**src/rtl/spart_pkg.sv**
```systemverilog
// Shared definitions for the SPART bus scheduler.
// Contents: SPART register address encodings, scheduler state enumeration,
// and the baud divisor loaded after reset. 325 selects 9600 baud.
package spart_pkg;

    localparam logic [1:0] IOADDR_DATA   = 2'b00;
    localparam logic [1:0] IOADDR_STATUS = 2'b01;
    localparam logic [1:0] IOADDR_DB_LO  = 2'b10;
    localparam logic [1:0] IOADDR_DB_HI  = 2'b11;

    localparam logic [15:0] SPART_DEFAULT_DIVISOR = 16'd325;

    typedef enum logic [2:0] {
        ST_CFG_LO,
        ST_CFG_HI,
        ST_IDLE,
        ST_RX,
        ST_TX
    } sched_state_t;

endpackage

```
**src/rtl/spart_txq.sv**
```systemverilog
// Synchronous FIFO that holds the TX words waiting to go out to the SPART.
// Ports:
//   clk, rst       clock, asynchronous active-low reset (empties the queue)
//   i_push, i_din  write strobe and data; a push while full is dropped
//   i_pop          removes the head word; a pop while empty is dropped
//   o_dout         head word (valid while o_count != 0)
//   o_count        occupancy, 0..DEPTH
module spart_txq #(
    parameter int DEPTH = 4,
    parameter int WIDTH = 16
) (
    input  logic                     clk,
    input  logic                     rst,
    input  logic                     i_push,
    input  logic [WIDTH-1:0]         i_din,
    input  logic                     i_pop,
    output logic [WIDTH-1:0]         o_dout,
    output logic [$clog2(DEPTH):0]   o_count
);

    localparam int AW = $clog2(DEPTH);
    localparam int CW = AW + 1;

    logic [WIDTH-1:0] r_mem [DEPTH];
    logic [AW-1:0]    r_wr_ptr;
    logic [AW-1:0]    r_rd_ptr;
    logic [CW-1:0]    r_count;
    logic             w_full;
    logic             w_empty;
    logic             w_push_ok;
    logic             w_pop_ok;

    assign w_full    = (r_count == CW'(DEPTH));
    assign w_empty   = (r_count == '0);
    assign w_push_ok = i_push && !w_full;
    assign w_pop_ok  = i_pop && !w_empty;

    // Storage is not reset; occupancy and pointers alone define validity.
    always_ff @(posedge clk) begin
        if (w_push_ok) begin
            r_mem[r_wr_ptr] <= i_din;
        end
    end

    // DEPTH is a power of two, so the pointers wrap by natural overflow.
    always_ff @(posedge clk or negedge rst) begin
        if (!rst) begin
            r_wr_ptr <= '0;
            r_rd_ptr <= '0;
            r_count  <= '0;
        end else begin
            if (w_push_ok) begin
                r_wr_ptr <= r_wr_ptr + AW'(1);
            end
            if (w_pop_ok) begin
                r_rd_ptr <= r_rd_ptr + AW'(1);
            end
            case ({w_push_ok, w_pop_ok})
                2'b10:   r_count <= r_count + CW'(1);
                2'b01:   r_count <= r_count - CW'(1);
                default: r_count <= r_count;
            endcase
        end
    end

    assign o_dout  = r_mem[r_rd_ptr];
    assign o_count = r_count;

endmodule

```
**src/rtl/spart_bus_sched.sv**
```systemverilog
// SPART bus scheduler: programs the baud divisor, moves received byte pairs
// into 16-bit words and sends queued 16-bit words as two bytes, low first.
// Ports:
//   clk, rst                         clock, asynchronous active-low reset
//   cfg_divisor, cfg_load            runtime divisor reprogramming request
//   tx_word, tx_word_valid/_ready    TX word queue input handshake
//   rx_word, rx_word_valid           assembled RX word and its one-cycle strobe
//   rda, tbr                         SPART receive-available / transmit-ready
//   iocs, iorw, ioaddr               SPART bus access control
//   db_out, db_oe, db_in             SPART data bus (split)
//   rx_word_cnt, tx_word_cnt         wrapping word counters
//   cfg_busy                         divisor programming in progress
//
// state     | meaning
// ----------+---------------------------------------------------------
// ST_CFG_LO | write divisor low byte to DB low (held here during reset)
// ST_CFG_HI | write divisor high byte to DB high
// ST_IDLE   | status address on the bus, arbitrate cfg / RX / TX
// ST_RX     | read one byte from the SPART data register
// ST_TX     | write one byte of the queue head to the SPART data register
module spart_bus_sched
    import spart_pkg::*;
#(
    parameter logic [15:0] DEFAULT_DIVISOR = SPART_DEFAULT_DIVISOR,
    parameter int          TXQ_DEPTH       = 4
) (
    input  logic        clk,
    input  logic        rst,
    input  logic [15:0] cfg_divisor,
    input  logic        cfg_load,
    input  logic [15:0] tx_word,
    input  logic        tx_word_valid,
    output logic        tx_word_ready,
    output logic [15:0] rx_word,
    output logic        rx_word_valid,
    input  logic        rda,
    input  logic        tbr,
    output logic        iocs,
    output logic        iorw,
    output logic [1:0]  ioaddr,
    output logic [7:0]  db_out,
    output logic        db_oe,
    input  logic [7:0]  db_in,
    output logic [11:0] rx_word_cnt,
    output logic [11:0] tx_word_cnt,
    output logic        cfg_busy
);

    localparam int QCW = $clog2(TXQ_DEPTH) + 1;

    sched_state_t   r_state;
    sched_state_t   w_next;

    logic           r_run;
    logic [15:0]    r_divisor;
    logic [15:0]    r_div_new;
    logic           r_cfg_pend;
    logic           r_tbr_d;
    logic           r_tx_hold;
    logic           r_last_tx;
    logic           r_tx_phase;
    logic           r_rx_phase;
    logic           r_rx_valid;
    logic [15:0]    r_rx_word;
    logic [11:0]    r_rx_cnt;
    logic [11:0]    r_tx_cnt;

    logic [15:0]    w_q_head;
    logic [QCW-1:0] w_q_count;
    logic           w_q_full;
    logic           w_q_empty;
    logic           w_push;
    logic           w_pop;
    logic           w_rx_elig;
    logic           w_tx_elig;
    logic           w_cfg_start;

    assign w_q_full      = (w_q_count == QCW'(TXQ_DEPTH));
    assign w_q_empty     = (w_q_count == '0);
    // r_run is low only during reset and its release cycle, which keeps
    // tx_word_ready low while reset is asserted.
    assign tx_word_ready = r_run && !w_q_full;
    assign w_push        = tx_word_valid && tx_word_ready;
    assign w_pop         = (r_state == ST_TX) && r_tx_phase;
    assign w_rx_elig     = rda;
    assign w_tx_elig     = !w_q_empty && tbr && !r_tx_hold;
    assign w_cfg_start   = (r_state == ST_IDLE) && (w_next == ST_CFG_LO);

    spart_txq #(
        .DEPTH (TXQ_DEPTH),
        .WIDTH (16)
    ) u_txq (
        .clk     (clk),
        .rst     (rst),
        .i_push  (w_push),
        .i_din   (tx_word),
        .i_pop   (w_pop),
        .o_dout  (w_q_head),
        .o_count (w_q_count)
    );

    always_ff @(posedge clk or negedge rst) begin
        if (!rst) begin
            r_state <= ST_CFG_LO;
        end else begin
            r_state <= w_next;
        end
    end

    always_comb begin
        w_next = r_state;
        case (r_state)
            // Wait here for the first cycle after reset release so the
            // low-byte write is actually presented on the bus.
            ST_CFG_LO: w_next = r_run ? ST_CFG_HI : ST_CFG_LO;
            ST_CFG_HI: w_next = ST_IDLE;
            ST_IDLE: begin
                if (r_cfg_pend) begin
                    w_next = ST_CFG_LO;
                end else if (w_rx_elig && w_tx_elig) begin
                    w_next = r_last_tx ? ST_RX : ST_TX;
                end else if (w_rx_elig) begin
                    w_next = ST_RX;
                end else if (w_tx_elig) begin
                    w_next = ST_TX;
                end
            end
            ST_RX:     w_next = ST_IDLE;
            ST_TX:     w_next = ST_IDLE;
            default:   w_next = ST_IDLE;
        endcase
    end

    always_comb begin
        iocs     = 1'b0;
        iorw     = 1'b1;
        ioaddr   = IOADDR_STATUS;
        db_oe    = 1'b0;
        db_out   = 8'h00;
        cfg_busy = 1'b0;
        case (r_state)
            ST_CFG_LO: begin
                if (r_run) begin
                    iocs     = 1'b1;
                    iorw     = 1'b0;
                    ioaddr   = IOADDR_DB_LO;
                    db_oe    = 1'b1;
                    db_out   = r_divisor[7:0];
                    cfg_busy = 1'b1;
                end
            end
            ST_CFG_HI: begin
                iocs     = 1'b1;
                iorw     = 1'b0;
                ioaddr   = IOADDR_DB_HI;
                db_oe    = 1'b1;
                db_out   = r_divisor[15:8];
                cfg_busy = 1'b1;
            end
            ST_RX: begin
                iocs   = 1'b1;
                iorw   = 1'b1;
                ioaddr = IOADDR_DATA;
            end
            ST_TX: begin
                iocs   = 1'b1;
                iorw   = 1'b0;
                ioaddr = IOADDR_DATA;
                db_oe  = 1'b1;
                db_out = r_tx_phase ? w_q_head[15:8] : w_q_head[7:0];
            end
            default: ;
        endcase
    end

    // Divisor staging: a new request lands in r_div_new and is copied into
    // r_divisor only as the CFG sequence starts, so a request arriving in
    // the middle of a CFG pair never mixes bytes of two divisors.
    always_ff @(posedge clk or negedge rst) begin
        if (!rst) begin
            r_run      <= 1'b0;
            r_divisor  <= DEFAULT_DIVISOR;
            r_div_new  <= DEFAULT_DIVISOR;
            r_cfg_pend <= 1'b0;
        end else begin
            r_run <= 1'b1;
            if (w_cfg_start) begin
                r_divisor <= r_div_new;
            end
            if (cfg_load) begin
                r_div_new  <= cfg_divisor;
                r_cfg_pend <= 1'b1;
            end else if (w_cfg_start) begin
                r_cfg_pend <= 1'b0;
            end
        end
    end

    // TX pacing and arbitration history. A TX write sets the hold even if
    // tbr happens to rise in the same cycle.
    always_ff @(posedge clk or negedge rst) begin
        if (!rst) begin
            r_tbr_d    <= 1'b0;
            r_tx_hold  <= 1'b0;
            r_last_tx  <= 1'b1;
            r_tx_phase <= 1'b0;
            r_tx_cnt   <= 12'd0;
        end else begin
            r_tbr_d <= tbr;
            if (r_state == ST_TX) begin
                r_tx_hold <= 1'b1;
            end else if (tbr && !r_tbr_d) begin
                r_tx_hold <= 1'b0;
            end
            if (r_state == ST_RX) begin
                r_last_tx <= 1'b0;
            end else if (r_state == ST_TX) begin
                r_last_tx <= 1'b1;
            end
            if (r_state == ST_TX) begin
                r_tx_phase <= !r_tx_phase;
            end
            if (w_pop) begin
                r_tx_cnt <= r_tx_cnt + 12'd1;
            end
        end
    end

    always_ff @(posedge clk or negedge rst) begin
        if (!rst) begin
            r_rx_phase <= 1'b0;
            r_rx_valid <= 1'b0;
            r_rx_word  <= 16'h0000;
            r_rx_cnt   <= 12'd0;
        end else begin
            r_rx_valid <= 1'b0;
            if (r_state == ST_RX) begin
                if (!r_rx_phase) begin
                    r_rx_word[7:0] <= db_in;
                    r_rx_phase     <= 1'b1;
                end else begin
                    r_rx_word[15:8] <= db_in;
                    r_rx_phase      <= 1'b0;
                    r_rx_valid      <= 1'b1;
                    r_rx_cnt        <= r_rx_cnt + 12'd1;
                end
            end
        end
    end

    assign rx_word       = r_rx_word;
    assign rx_word_valid = r_rx_valid;
    assign rx_word_cnt   = r_rx_cnt;
    assign tx_word_cnt   = r_tx_cnt;

endmodule
```
**config.mk**
```make
export PLATFORM = ihp-sg13g2
export DESIGN_NAME = spart_bus_sched
export DESIGN_NICKNAME = d
export VERILOG_FILES = /design/src/rtl/spart_pkg.sv /design/src/rtl/spart_txq.sv /design/src/rtl/spart_bus_sched.sv
export SDC_FILE = /design/constraint.sdc
export NUM_CORES = 1
export LEC_CHECK = 0
export BUFFER_PORTS_ARGS = -buffer_cell sg13g2_buf_2
export CAP_MARGIN = 20
export CELL_PAD_IN_SITES_DETAIL_PLACEMENT = 0
export CELL_PAD_IN_SITES_GLOBAL_PLACEMENT = 1
export CORE_ASPECT_RATIO = 2
export CORE_MARGIN = 20
export CORE_UTILIZATION = 30
export DETAILED_ROUTE_END_ITERATION = 16
export PLACE_DENSITY = 0.65
export REMOVE_ABC_BUFFERS = 1
export SETUP_SLACK_MARGIN = 0.02
export SYNTH_ARGS = -nofsm -noshare
export SYNTH_HDL_FRONTEND = slang
export SYNTH_SLANG_ARGS = --single-unit
```
**constraint.sdc**
```tcl
create_clock -name clk -period 1.36 [get_ports clk]
set_clock_uncertainty 0.1 [all_clocks]
set_input_delay 0.272 -clock clk [delete_from_list [all_inputs] [get_ports clk]]
set_output_delay 0.272 -clock clk [all_outputs]
set_load 0.005 [all_outputs]
```
==> key figures, run 1 <==
Cells and area
  – ANT cells: 0
  – Fin cells: 775
  – Fraction of layout cells with a size suffix above 1: 28.00%
  – Nets@finish: roughly 800
  – Post-route cell area: 16880 µm²
  – Area growth syn-to-layout: 34.64%

Synth
  – Area share of and/or/nand/nor cells after synthesis: around 7.3%
  – Synth area leader: dfrbpq_1
  – Register area share after synthesis: 60.17%
  – Yosys Warn Count: 1
  – Most used flip-flop cell after synthesis: dfrbpq_1
  – Mapped Area: 12540 µm²
  – Share of the synthesized area in the top cell type: 60.17%
  – Xor/xnor share of the synthesized area: between 3 and 4%
  – Cells after Synth: ~500
  – Largest family of logic cells by synthesized area: multiplexers
  – Most common cell in the netlist: dfrbpq_1
  – Multiplexer share of the synthesized area: 22.07%
  – Post-synth top cells: 154 x dfrbpq_1, 121 x mux2_1, 24 x nand2_1, 23 x xnor2_1, 15 x mux4_1
  – Syn Area/Cell: around 25 µm²
  – Compound-gate portion of the synthesized area: 2.777%
  – Synth cell types: 34
  – Synth top area cells: dfrbpq_1 60%, mux2_1 18%, mux4_1 4.6%
  – FF+latch count, synth: 154

Pwr
  – Part of the power in combinational logic: 16.2%
  – Int Power: 15.57 mW
  – Pwr Density: 1138 nW/µm²
  – Reg power frac: 46.9%
  – Clock share of power: 36.8%
  – Static Leakage: 1643 nW
  – NetSw: ~3.6 mW
  – Peak VDD IR: 65260 µV
  – Sw Ratio: 18.94%

STA
  – Tmin final: 1.585 ns
  – Max Clk Rate: 630.9 MHz
  – RSZ-0062 raised after global routing: yes
  – Slew headroom: about nine tenths
  – TNS Setup: -1.637 ns
  – Period utilization: 116.6%
  – Hold_ws: slightly above 0.07 ns
  – Endpoints failing setup: 10
  – Final hold violations: 0
  – Max-fanout violation count: 1
  – Pins Over Slew Limit: 0
  – Final worst slack: -0.2251 ns
  – Worst-Margin Slew: 0.2647 ns

Outcome
  – Status: finished, violations left
  – Failing checks: max-fanout violations, negative setup slack

GRT
  – Vias in the first global route: a little under 5000
  – Largest net degree at the start of global routing: 17
  – Total global routing overflow: 0
  – First-pass GRT wire length: approximately 36000 µm
  – GRT Total Usage: about 5.4%
  – Initial antenna violation count: 0

Drt
  – DRC viols: 0
  – WL Metal3: 10550 µm
  – WL/cell: 31.50 µm
  – Metal4 wire len: 292 µm
  – DR pass1 iterations: 4
  – Via count: 4517
  – Top Layer Used: Metal5
  – Metal2 wire length: ~14000 µm
  – DRT antenna net count: 0
  – Initial DRC Count: 193
  – Routed WL: between 20000 and 25000 µm
  – Via density: 5.828

Floorplanning
  – Num ports: a little over 100
  – Rows: 75
  – Well Taps: 0
  – Die height: 329.1 µm
  – CORE AREA: 40820 µm²
  – Initial Utilization: 30.72%
  – Die Area: 60750 µm²
  – Die Span X: 184.6 µm

Clocking
  – Max clock buf depth: 3
  – Worst skew pair latency: 0.29 ns
  – Clock sink count: 154
  – H-Tree Depth: 5
  – TritonCTS Buffers: 49
  – Reg clk slew, reported paths: 0.02 ns
  – Root Buffer: buf_16
  – TritonCTS clock tree: built

Worst setup path
  – Crit end category: output port
  – Arr. time, crit path: 1.21 ns
  – Worst-path cell chain: buf_8 > mux4_1 > mux2_1 > nand2_1 > o21ai_1 > buf_2 > buf_2
  – Critical path type: register to output port
  – CP max-delay cell: mux4_1
  – Req. time, crit path: 0.99 ns
  – Worst Setup Start Kind: register
  – Crit-path max FO: 7
  – Most used cell, CP: buf_2
  – CP max stage delay: 0.22 ns

Min path
  – Hold Crit Class: input pin to register

Placed design
  – Quantity of I/O buffers inserted on ports: 101
  – Post-DP HPWL: 18650 µm
  – Placed cells: 711
  – Pre-CTS setup slack: 0.007991 ns
  – Gpl congestion: 0.5014
  – Placed inst area: about 14000 µm²

Job
  – Max Cap Viol: 0
[metrics by stage]
step / power [mW] / util (%)
6_report: 19.21 / 41.36
5_1_grt: 19.90 / 41.36
4_1_cts: 19.26 / 41.03
2_1_floorplan: 10.69 / -
3_5_place_dp: 12.09 / 35.35
3_3_place_gp: 12.02 / 35.35
[state kept, by name (all words and copies together) (netlist names), 3 cells and up]
signal	flops
u_txq.r_mem	64
u_txq.o_count	3
r_state	3
rx_word_cnt	12
r_div_new	16
r_divisor	16
tx_word_cnt	12
rx_word	16
[worst max-delay path: cells and delay by family, from the launching register on]
kind / cells / cell delay (ns)
AO/OA/AOI/OAI: 1 / 0.05
buffers and inverters: 3 / 0.28
flip-flops: 1 / 0.20
multiplexers: 2 / 0.35
AND/OR/NAND/NOR: 1 / 0.04
[timing repair]
| action | in CTS | in global routing |
|---|---|---|
| setup endpoints to repair | 15 | 41 |
| pin swaps | 5 | 10 |
| setup buffers | 2 | 9 |
| hold buffers | 1 | 0 |
| resized for setup | 12 | 19 |
| endpoints found under the hold margin | 1 | 0 |
[placed cells by master, fill, tap and decap left out, types with 3 or more instances in the layout]
cell type  count
dfrbpq_1     148
mux2_1       121
buf_2        119
tiehi         65
buf_16        50
buf_1         40
xnor2_1       23
nand2_1       21
inv_1         19
buf_8         19
mux4_1        15
o21ai_1       12
a21oi_1       11
nand4_1       11
nand3_1       11
xor2_1         8
buf_4          8
nor2_1         7
nand2b_1       7
dfrbpq_2       6
nor2b_1        5
nor3_1         5
a22oi_1        5
and2_1         4
and3_1         4
nand2_2        3
or2_1          3
a21o_1         3
nor4_1         3
[path summary, 6_finish.rpt]
path | from | end | slack [ns] | depth (start not counted)
setup / recovery | u_txq.r_rd_ptr[0] | db_out[7] | -0.23 | 7
hold / removal | cfg_divisor[12] | r_div_new[12] | 0.07 | 2
setup reg to reg | r_state[1] | r_divisor[14] | 0.07 | 5
hold reg to reg | rx_word_cnt[11] | rx_word_cnt[11] | 0.18 | 1
max in group asynchronous | rst | rx_word[3] | 0.64 | 3
min in group asynchronous | rst | r_rx_phase | 0.21 | 2
[metal layers]
metal   global-route usage (%)  vias up
Metal1                       -     2402
Metal4                 0.03680        3
Metal5                       0        -
Metal2                   14.09     2066
Metal3                   8.292       46
[final cells by class]
cell class	count	area (µm²)
repair buffers	188	1996
inverters	14	78.02
multi-input cells	299	4527
clock inverters	6	32.66
clock buffers	49	2223
fillers	2400	23940
flip-flops and latches	154	7555
tie cells	65	471.7
[power groups by stage]
| stage | Clock (mW) | Combinational (mW) | Sequential [mW] |
|---|---|---|---|
| 2_1_floorplan | 0 | 1.82 | 8.88 |
| 4_1_cts | 7.15 | 3.08 | 9.04 |
| 3_3_place_gp | 0 | 3.00 | 9.02 |
| 3_5_place_dp | 0 | 3.03 | 9.06 |
| 5_1_grt | 7.37 | 3.38 | 9.16 |
| 6_report | 7.08 | 3.12 | 9.02 |
[cells by family after synthesis]
logic type,count (synthesis)
other,1
flip-flops,154
AND/OR/NAND/NOR,97
AO/OA/AOI/OAI,35
multiplexers,136
XOR/XNOR,31
buffers and inverters,48
Note: power is estimated with default switching activity, not from simulation.
==> run 2, diff against run 1 <==
--- a/config.mk
+++ b/config.mk
@@ -11,11 +11,13 @@
 export CELL_PAD_IN_SITES_GLOBAL_PLACEMENT = 1
 export CORE_ASPECT_RATIO = 2
 export CORE_MARGIN = 20
-export CORE_UTILIZATION = 30
+export CORE_UTILIZATION = 40
+export CTS_CLUSTER_DIAMETER = 120
 export DETAILED_ROUTE_END_ITERATION = 16
-export PLACE_DENSITY = 0.65
+export PLACE_DENSITY = 0.8
 export REMOVE_ABC_BUFFERS = 1
 export SETUP_SLACK_MARGIN = 0.02
+export SKIP_CTS_REPAIR_TIMING = 1
 export SYNTH_ARGS = -nofsm -noshare
 export SYNTH_HDL_FRONTEND = slang
 export SYNTH_SLANG_ARGS = --single-unit
==> run 2 against run 1 <==
The run still ends with max-fanout violations, negative setup slack unresolved. Setup slack worse by 0.077 ns. Power decreased by 10%. First-iteration DRC count increased by 22%. Maximum frequency is 4.6% lower. Flip-flop and latch count is the same. Via count increased by 4.3%. Non-clock buffer count grew 17.
==> key figures, run 2 (synthesis gave the netlist of run 1 again) <==
GRT
  – First-pass GRT wire length: 35930 µm
  – GRT Total Usage: 6.656%
  – Total global routing overflow: 0
  – Largest net degree at the start of global routing: 17
  – Initial antenna violation count: 0
  – Vias in the first global route: 4990

STA
  – Final hold violations: 0
  – Tmin final: 1.662 ns
  – Endpoints failing setup: 13
  – Period utilization: 122.2%
  – Hold_ws: 0.02165 ns
  – Pins Over Slew Limit: 0
  – Slew headroom: 89.94%
  – Final worst slack: -0.3020 ns
  – RSZ-0062 raised after global routing: yes
  – Worst-Margin Slew: 0.2523 ns
  – Max Clk Rate: ~600 MHz
  – Max-fanout violation count: 1

Cells and area
  – Fraction of layout cells with a size suffix above 1: 25.63%
  – Nets@finish: between 800 and 900
  – Fin cells: around 790
  – Post-route cell area: 16460 µm²
  – Most flops, register: u_txq.r_mem
  – Leading cell type in the layout, fill and taps excluded: dfrbpq_1
  – Area growth syn-to-layout: 31.27%
  – ANT cells: 0
  – Max FFs per register: between 60 and 70
  – Finished Core Util: 53.68%
  – Fillers: 1570
  – Commonest non-fill, non-tap cells in the layout: 149 x dfrbpq_1, 121 x mux2_1, 114 x buf_2

Clocking
  – TritonCTS clock tree: built
  – Worst skew pair latency: roughly 0.37 ns
  – Max clock buf depth: 3
  – Reg clk slew, reported paths: roughly 0.030 ns
  – Root Buffer: buf_8
  – TritonCTS Buffers: just under 50
  – Clock sink count: between 150 and 200
  – H-Tree Depth: 5

Floorplanning
  – Die Span X: 165.2 µm
  – Rows: 65
  – Die Area: 47970 µm²
  – CORE AREA: 30660 µm²
  – Die height: 290.4 µm
  – Num ports: approximately 100
  – Well Taps: 0
  – Initial Utilization: 40.89%

Worst setup path
  – CP max stage delay: 0.23 ns
  – Arr. time, crit path: 1.29 ns
  – Crit end category: output port
  – Crit-path max FO: 8
  – Critical path type: register to output port
  – Critical path buffer and inverter count: 2
  – Worst Setup Start Kind: register
  – CP max-delay cell: dfrbpq_2
  – Req. time, crit path: 0.99 ns
  – Largest delay contributor family on the critical path: multiplexers
  – Worst-path cell chain: buf_16 > mux4_1 > mux2_1 > nand2_2 > o21ai_1 > buf_2

Drt
  – DRT antenna net count: 0
  – Routed WL: 23860 µm
  – Via count: 4711
  – Via density: about 5.9
  – DRC viols: 0
  – WL/cell: 30.12 µm
  – DR pass1 iterations: 4
  – Initial DRC Count: 236

Job
  – Max Cap Viol: 0

Pwr
  – Int Power: 13.84 mW
  – Peak VDD IR: about 19000 µV
  – Clock share of power: 29.3%
  – Reg power frac: between 50 and 60%
  – Pwr Density: approximately 1000 nW/µm²
  – Static Leakage: 1034 nW
  – Sw Ratio: 19.65%
  – Part of the power in combinational logic: a little under a fifth
  – NetSw: about 3.4 mW

Outcome
  – Failing checks: max-fanout violations, negative setup slack
  – Status: finished, violations left

Min path
  – Hold Crit Class: input pin to register

Placed design
  – Gpl congestion: 0.4907
  – Post-DP HPWL: 18090 µm
  – Pre-CTS setup slack: 0.001211 ns
  – Quantity of I/O buffers inserted on ports: between 100 and 150
  – Placed cells: 701
  – Placed inst area: 14170 µm²
run 2: cell type report:
cell class	instances	area, µm²	share of cell area (%)
inverters	14	81.65	0.4960
multi-input cells	299	4521	27.47
repair buffers	205	2295	13.94
clock buffers	49	1504	9.138
tie cells	65	471.7	2.866
clock inverters	6	32.66	0.1984
flip-flops and latches	154	7553	45.89
run 2: power groups by stage:
stage / Combinational, mW / Clock (mW) / Sequential [mW]
floorplan: 1.82 / 0 / 8.88
global placement: 2.85 / 0 / 8.98
detailed placement: 2.92 / 0 / 9.05
CTS: 2.96 / 5.09 / 9.00
global route: 3.45 / 5.30 / 9.12
finish: 3.18 / 5.05 / 9.00
run 2: stage by stage:
step | power [mW] | setup TNS [ns]
after CTS | 17.06 | -4.175
final | 17.23 | -2.581
after floorplan | 10.69 | -16.57
after global routing | 17.87 | -3.901
after detailed placement | 11.97 | 0
after global placement | 11.83 | -0.0001954
run 2: path summary, 6_finish.rpt:
kind,startpoint,end,slack (ns),cells after the start
min,db_in[1],rx_word[9],0.02,2
max,u_txq.r_rd_ptr[0],db_out[7],-0.30,6
max in group asynchronous,rst,rx_word[15],0.62,3
min in group asynchronous,rst,r_div_new[6],0.06,1
max reg2reg,r_state[1],tx_word_cnt[11],0.10,5
min reg2reg,rx_word_cnt[11],rx_word_cnt[11],0.18,1
run 2: layer usage:
metal	up-vias	routed length, µm	GRT usage [%]	share of wire [%]
Metal1	2447	-	-	-
Metal3	54	10040	9.994	42
Metal5	-	0	0	0
Metal2	2210	13520	17.28	57
Metal4	0	295	0	1.2
==> run 3, diff against run 2 <==
--- a/config.mk
+++ b/config.mk
@@ -9,7 +9,7 @@
 export CAP_MARGIN = 20
 export CELL_PAD_IN_SITES_DETAIL_PLACEMENT = 0
 export CELL_PAD_IN_SITES_GLOBAL_PLACEMENT = 1
-export CORE_ASPECT_RATIO = 2
+export CORE_ASPECT_RATIO = 0.9
 export CORE_MARGIN = 20
 export CORE_UTILIZATION = 40
 export CTS_CLUSTER_DIAMETER = 120
==> run 3 against run 2 <==
The run still ends with max-fanout violations, negative setup slack unresolved. Clock power hardly changed. Register-to-register slack worse by 0.09 ns. Largest power group unchanged. Worst hold slack better by 0.0034 ns. Count of clock-buffer cells in the layout stayed put.
==> key figures, run 3 (synthesis gave the netlist of run 1 again) <==
Outcome
  – Status: finished, violations left
  – Failing checks: max-fanout violations, negative setup slack

Floorplanning
  – Die Area: 47130 µm²
  – Rows: 43
  – Num ports: roughly 100
  – Die height: between 200 and 250 µm
  – CORE AREA: 30270 µm²
  – Die Span X: ~230 µm
  – Well Taps: 0
  – Initial Utilization: 41.42%

STA
  – Worst-Margin Slew: 0.2312 ns
  – Final hold violations: 0
  – Max-fanout violation count: 1
  – Period utilization: 121.9%
  – Tmin final: 1.658 ns
  – Pins Over Slew Limit: 0
  – RSZ-0062 raised after global routing: yes
  – Final worst slack: -0.2985 ns
  – Endpoints failing setup: 14
  – Hold_ws: 0.02501 ns
  – Slew headroom: 90.78%
  – TNS Setup: -2.466 ns
  – Max Clk Rate: 603.0 MHz

Drt
  – WL Metal3: 10960 µm
  – WL/cell: 30.44 µm
  – DRC viols: 0
  – Via density: 5.838
  – Routed WL: 24080 µm
  – Metal2 wire length: 13010 µm
  – DRT antenna net count: 0
  – Metal4 wire len: 106 µm
  – DR pass1 iterations: 5
  – Via count: 4618
  – Initial DRC Count: approximately 280

Clocking
  – TritonCTS clock tree: built
  – TritonCTS Buffers: around 50
  – H-Tree Depth: 5
  – Reg clk slew, reported paths: approximately 0.030 ns
  – Worst skew pair latency: 0.37 ns
  – Root Buffer: buf_8
  – Clock sink count: 154
  – Max clock buf depth: 3

GRT
  – Total global routing overflow: 0
  – Largest net degree at the start of global routing: 17
  – First-pass GRT wire length: 35880 µm
  – GRT Total Usage: 6.663%
  – Vias in the first global route: 4987
  – Initial antenna violation count: 0

Pwr
  – Static Leakage: ~1000 nW
  – Pwr Density: 1048 nW/µm²
  – Peak VDD IR: about 19000 µV
  – Total power: 17.22 mW

Worst setup path
  – CP max-delay cell: dfrbpq_2
  – Critical path type: register to output port
  – Largest delay contributor family on the critical path: multiplexers
  – Reg2reg path depth: 7
  – Worst-path cell chain: buf_8 > buf_8 > mux4_1 > mux2_1 > nand2_2 > o21ai_1 > buf_2
  – Critical path buffer and inverter count: 3
  – Worst Setup Start Kind: register
  – CP max stage delay: about 0.22 ns
  – Crit end category: output port
  – Req. time, crit path: 0.99 ns
  – Arr. time, crit path: 1.29 ns
  – Crit-path max FO: 5
  – Most used cell, CP: buf_8
  – Critical Path Stages: 7

Min path
  – Worst hold stages: 2
  – Hold Crit Class: input pin to register

Job
  – Max Cap Viol: 0

Cells and area
  – Post-route cell area: approximately 16000 µm²
  – Nets@finish: 833
  – Max FFs per register: 64
  – Fraction of layout cells with a size suffix above 1: 27.18%
  – Fin cells: 791
  – Area growth syn-to-layout: 31.04%
  – Most flops, register: u_txq.r_mem
  – Commonest non-fill, non-tap cells in the layout: 149 x dfrbpq_1, 121 x mux2_1, 121 x buf_2
  – ANT cells: 0
  – Leading cell type in the layout, fill and taps excluded: dfrbpq_1
  – Finished Core Util: 54.28%

Placed design
  – Placed cells: 697
  – Pre-CTS setup slack: 0.01238 ns
  – Post-DP HPWL: 17790 µm
  – Quantity of I/O buffers inserted on ports: 101
  – Placed inst area: 14240 µm²
  – Gpl congestion: 0.5232
run 3: cell types whose count changed in the layout (fill, tap and decap cells not counted), sizes merged:
cell	before	now
buf	225	231
dlygate4sd3	29	22
run 3: power by group:
part / switching [mW] / total [mW] / internal (mW)
registers: 0.661 / 9.03 / 8.37
clock network: 1.53 / 5.03 / 3.50
logic: 1.19 / 3.17 / 1.98
run 3: worst paths after layout:
check	to	slack [ns]	start
setup / recovery	db_out[4]	-0.30	u_txq.r_rd_ptr[0]
hold / removal	u_txq.r_mem[3][5]	0.03	tx_word[5]
setup reg to reg	u_txq.o_count[2]	0.01	r_state[0]
hold reg to reg	tx_word_cnt[11]	0.18	tx_word_cnt[11]
max in group asynchronous	u_txq.r_rd_ptr[0]	0.69	rst
min in group asynchronous	rx_word[13]	0.07	rst
run 3: layer usage:
metal	global-route usage (%)	vias to the layer above	share of wire, %
Metal1	-	2427	-
Metal2	16.18	2162	54
Metal3	11.06	29	46
Metal4	0	0	0.44
Metal5	0	-	0
run 3: final cells by class:
class | instances | area (µm²)
sequential | 154 | 7553
fill | 1526 | 13840
inverter | 14 | 88.91
timing repair buffer | 204 | 2244
clock inverter | 6 | 32.66
multi-input combinational | 299 | 4536
clock buffer | 49 | 1504
tie | 65 | 471.7
run 3: worst register-to-register path: cells and delay by family (launching register included):
kind / cells / stage delay [ns]
AND/OR/NAND/NOR: 2 / 0.32
buffers and inverters: 3 / 0.29
AO/OA/AOI/OAI: 2 / 0.29
flip-flops: 1 / 0.21
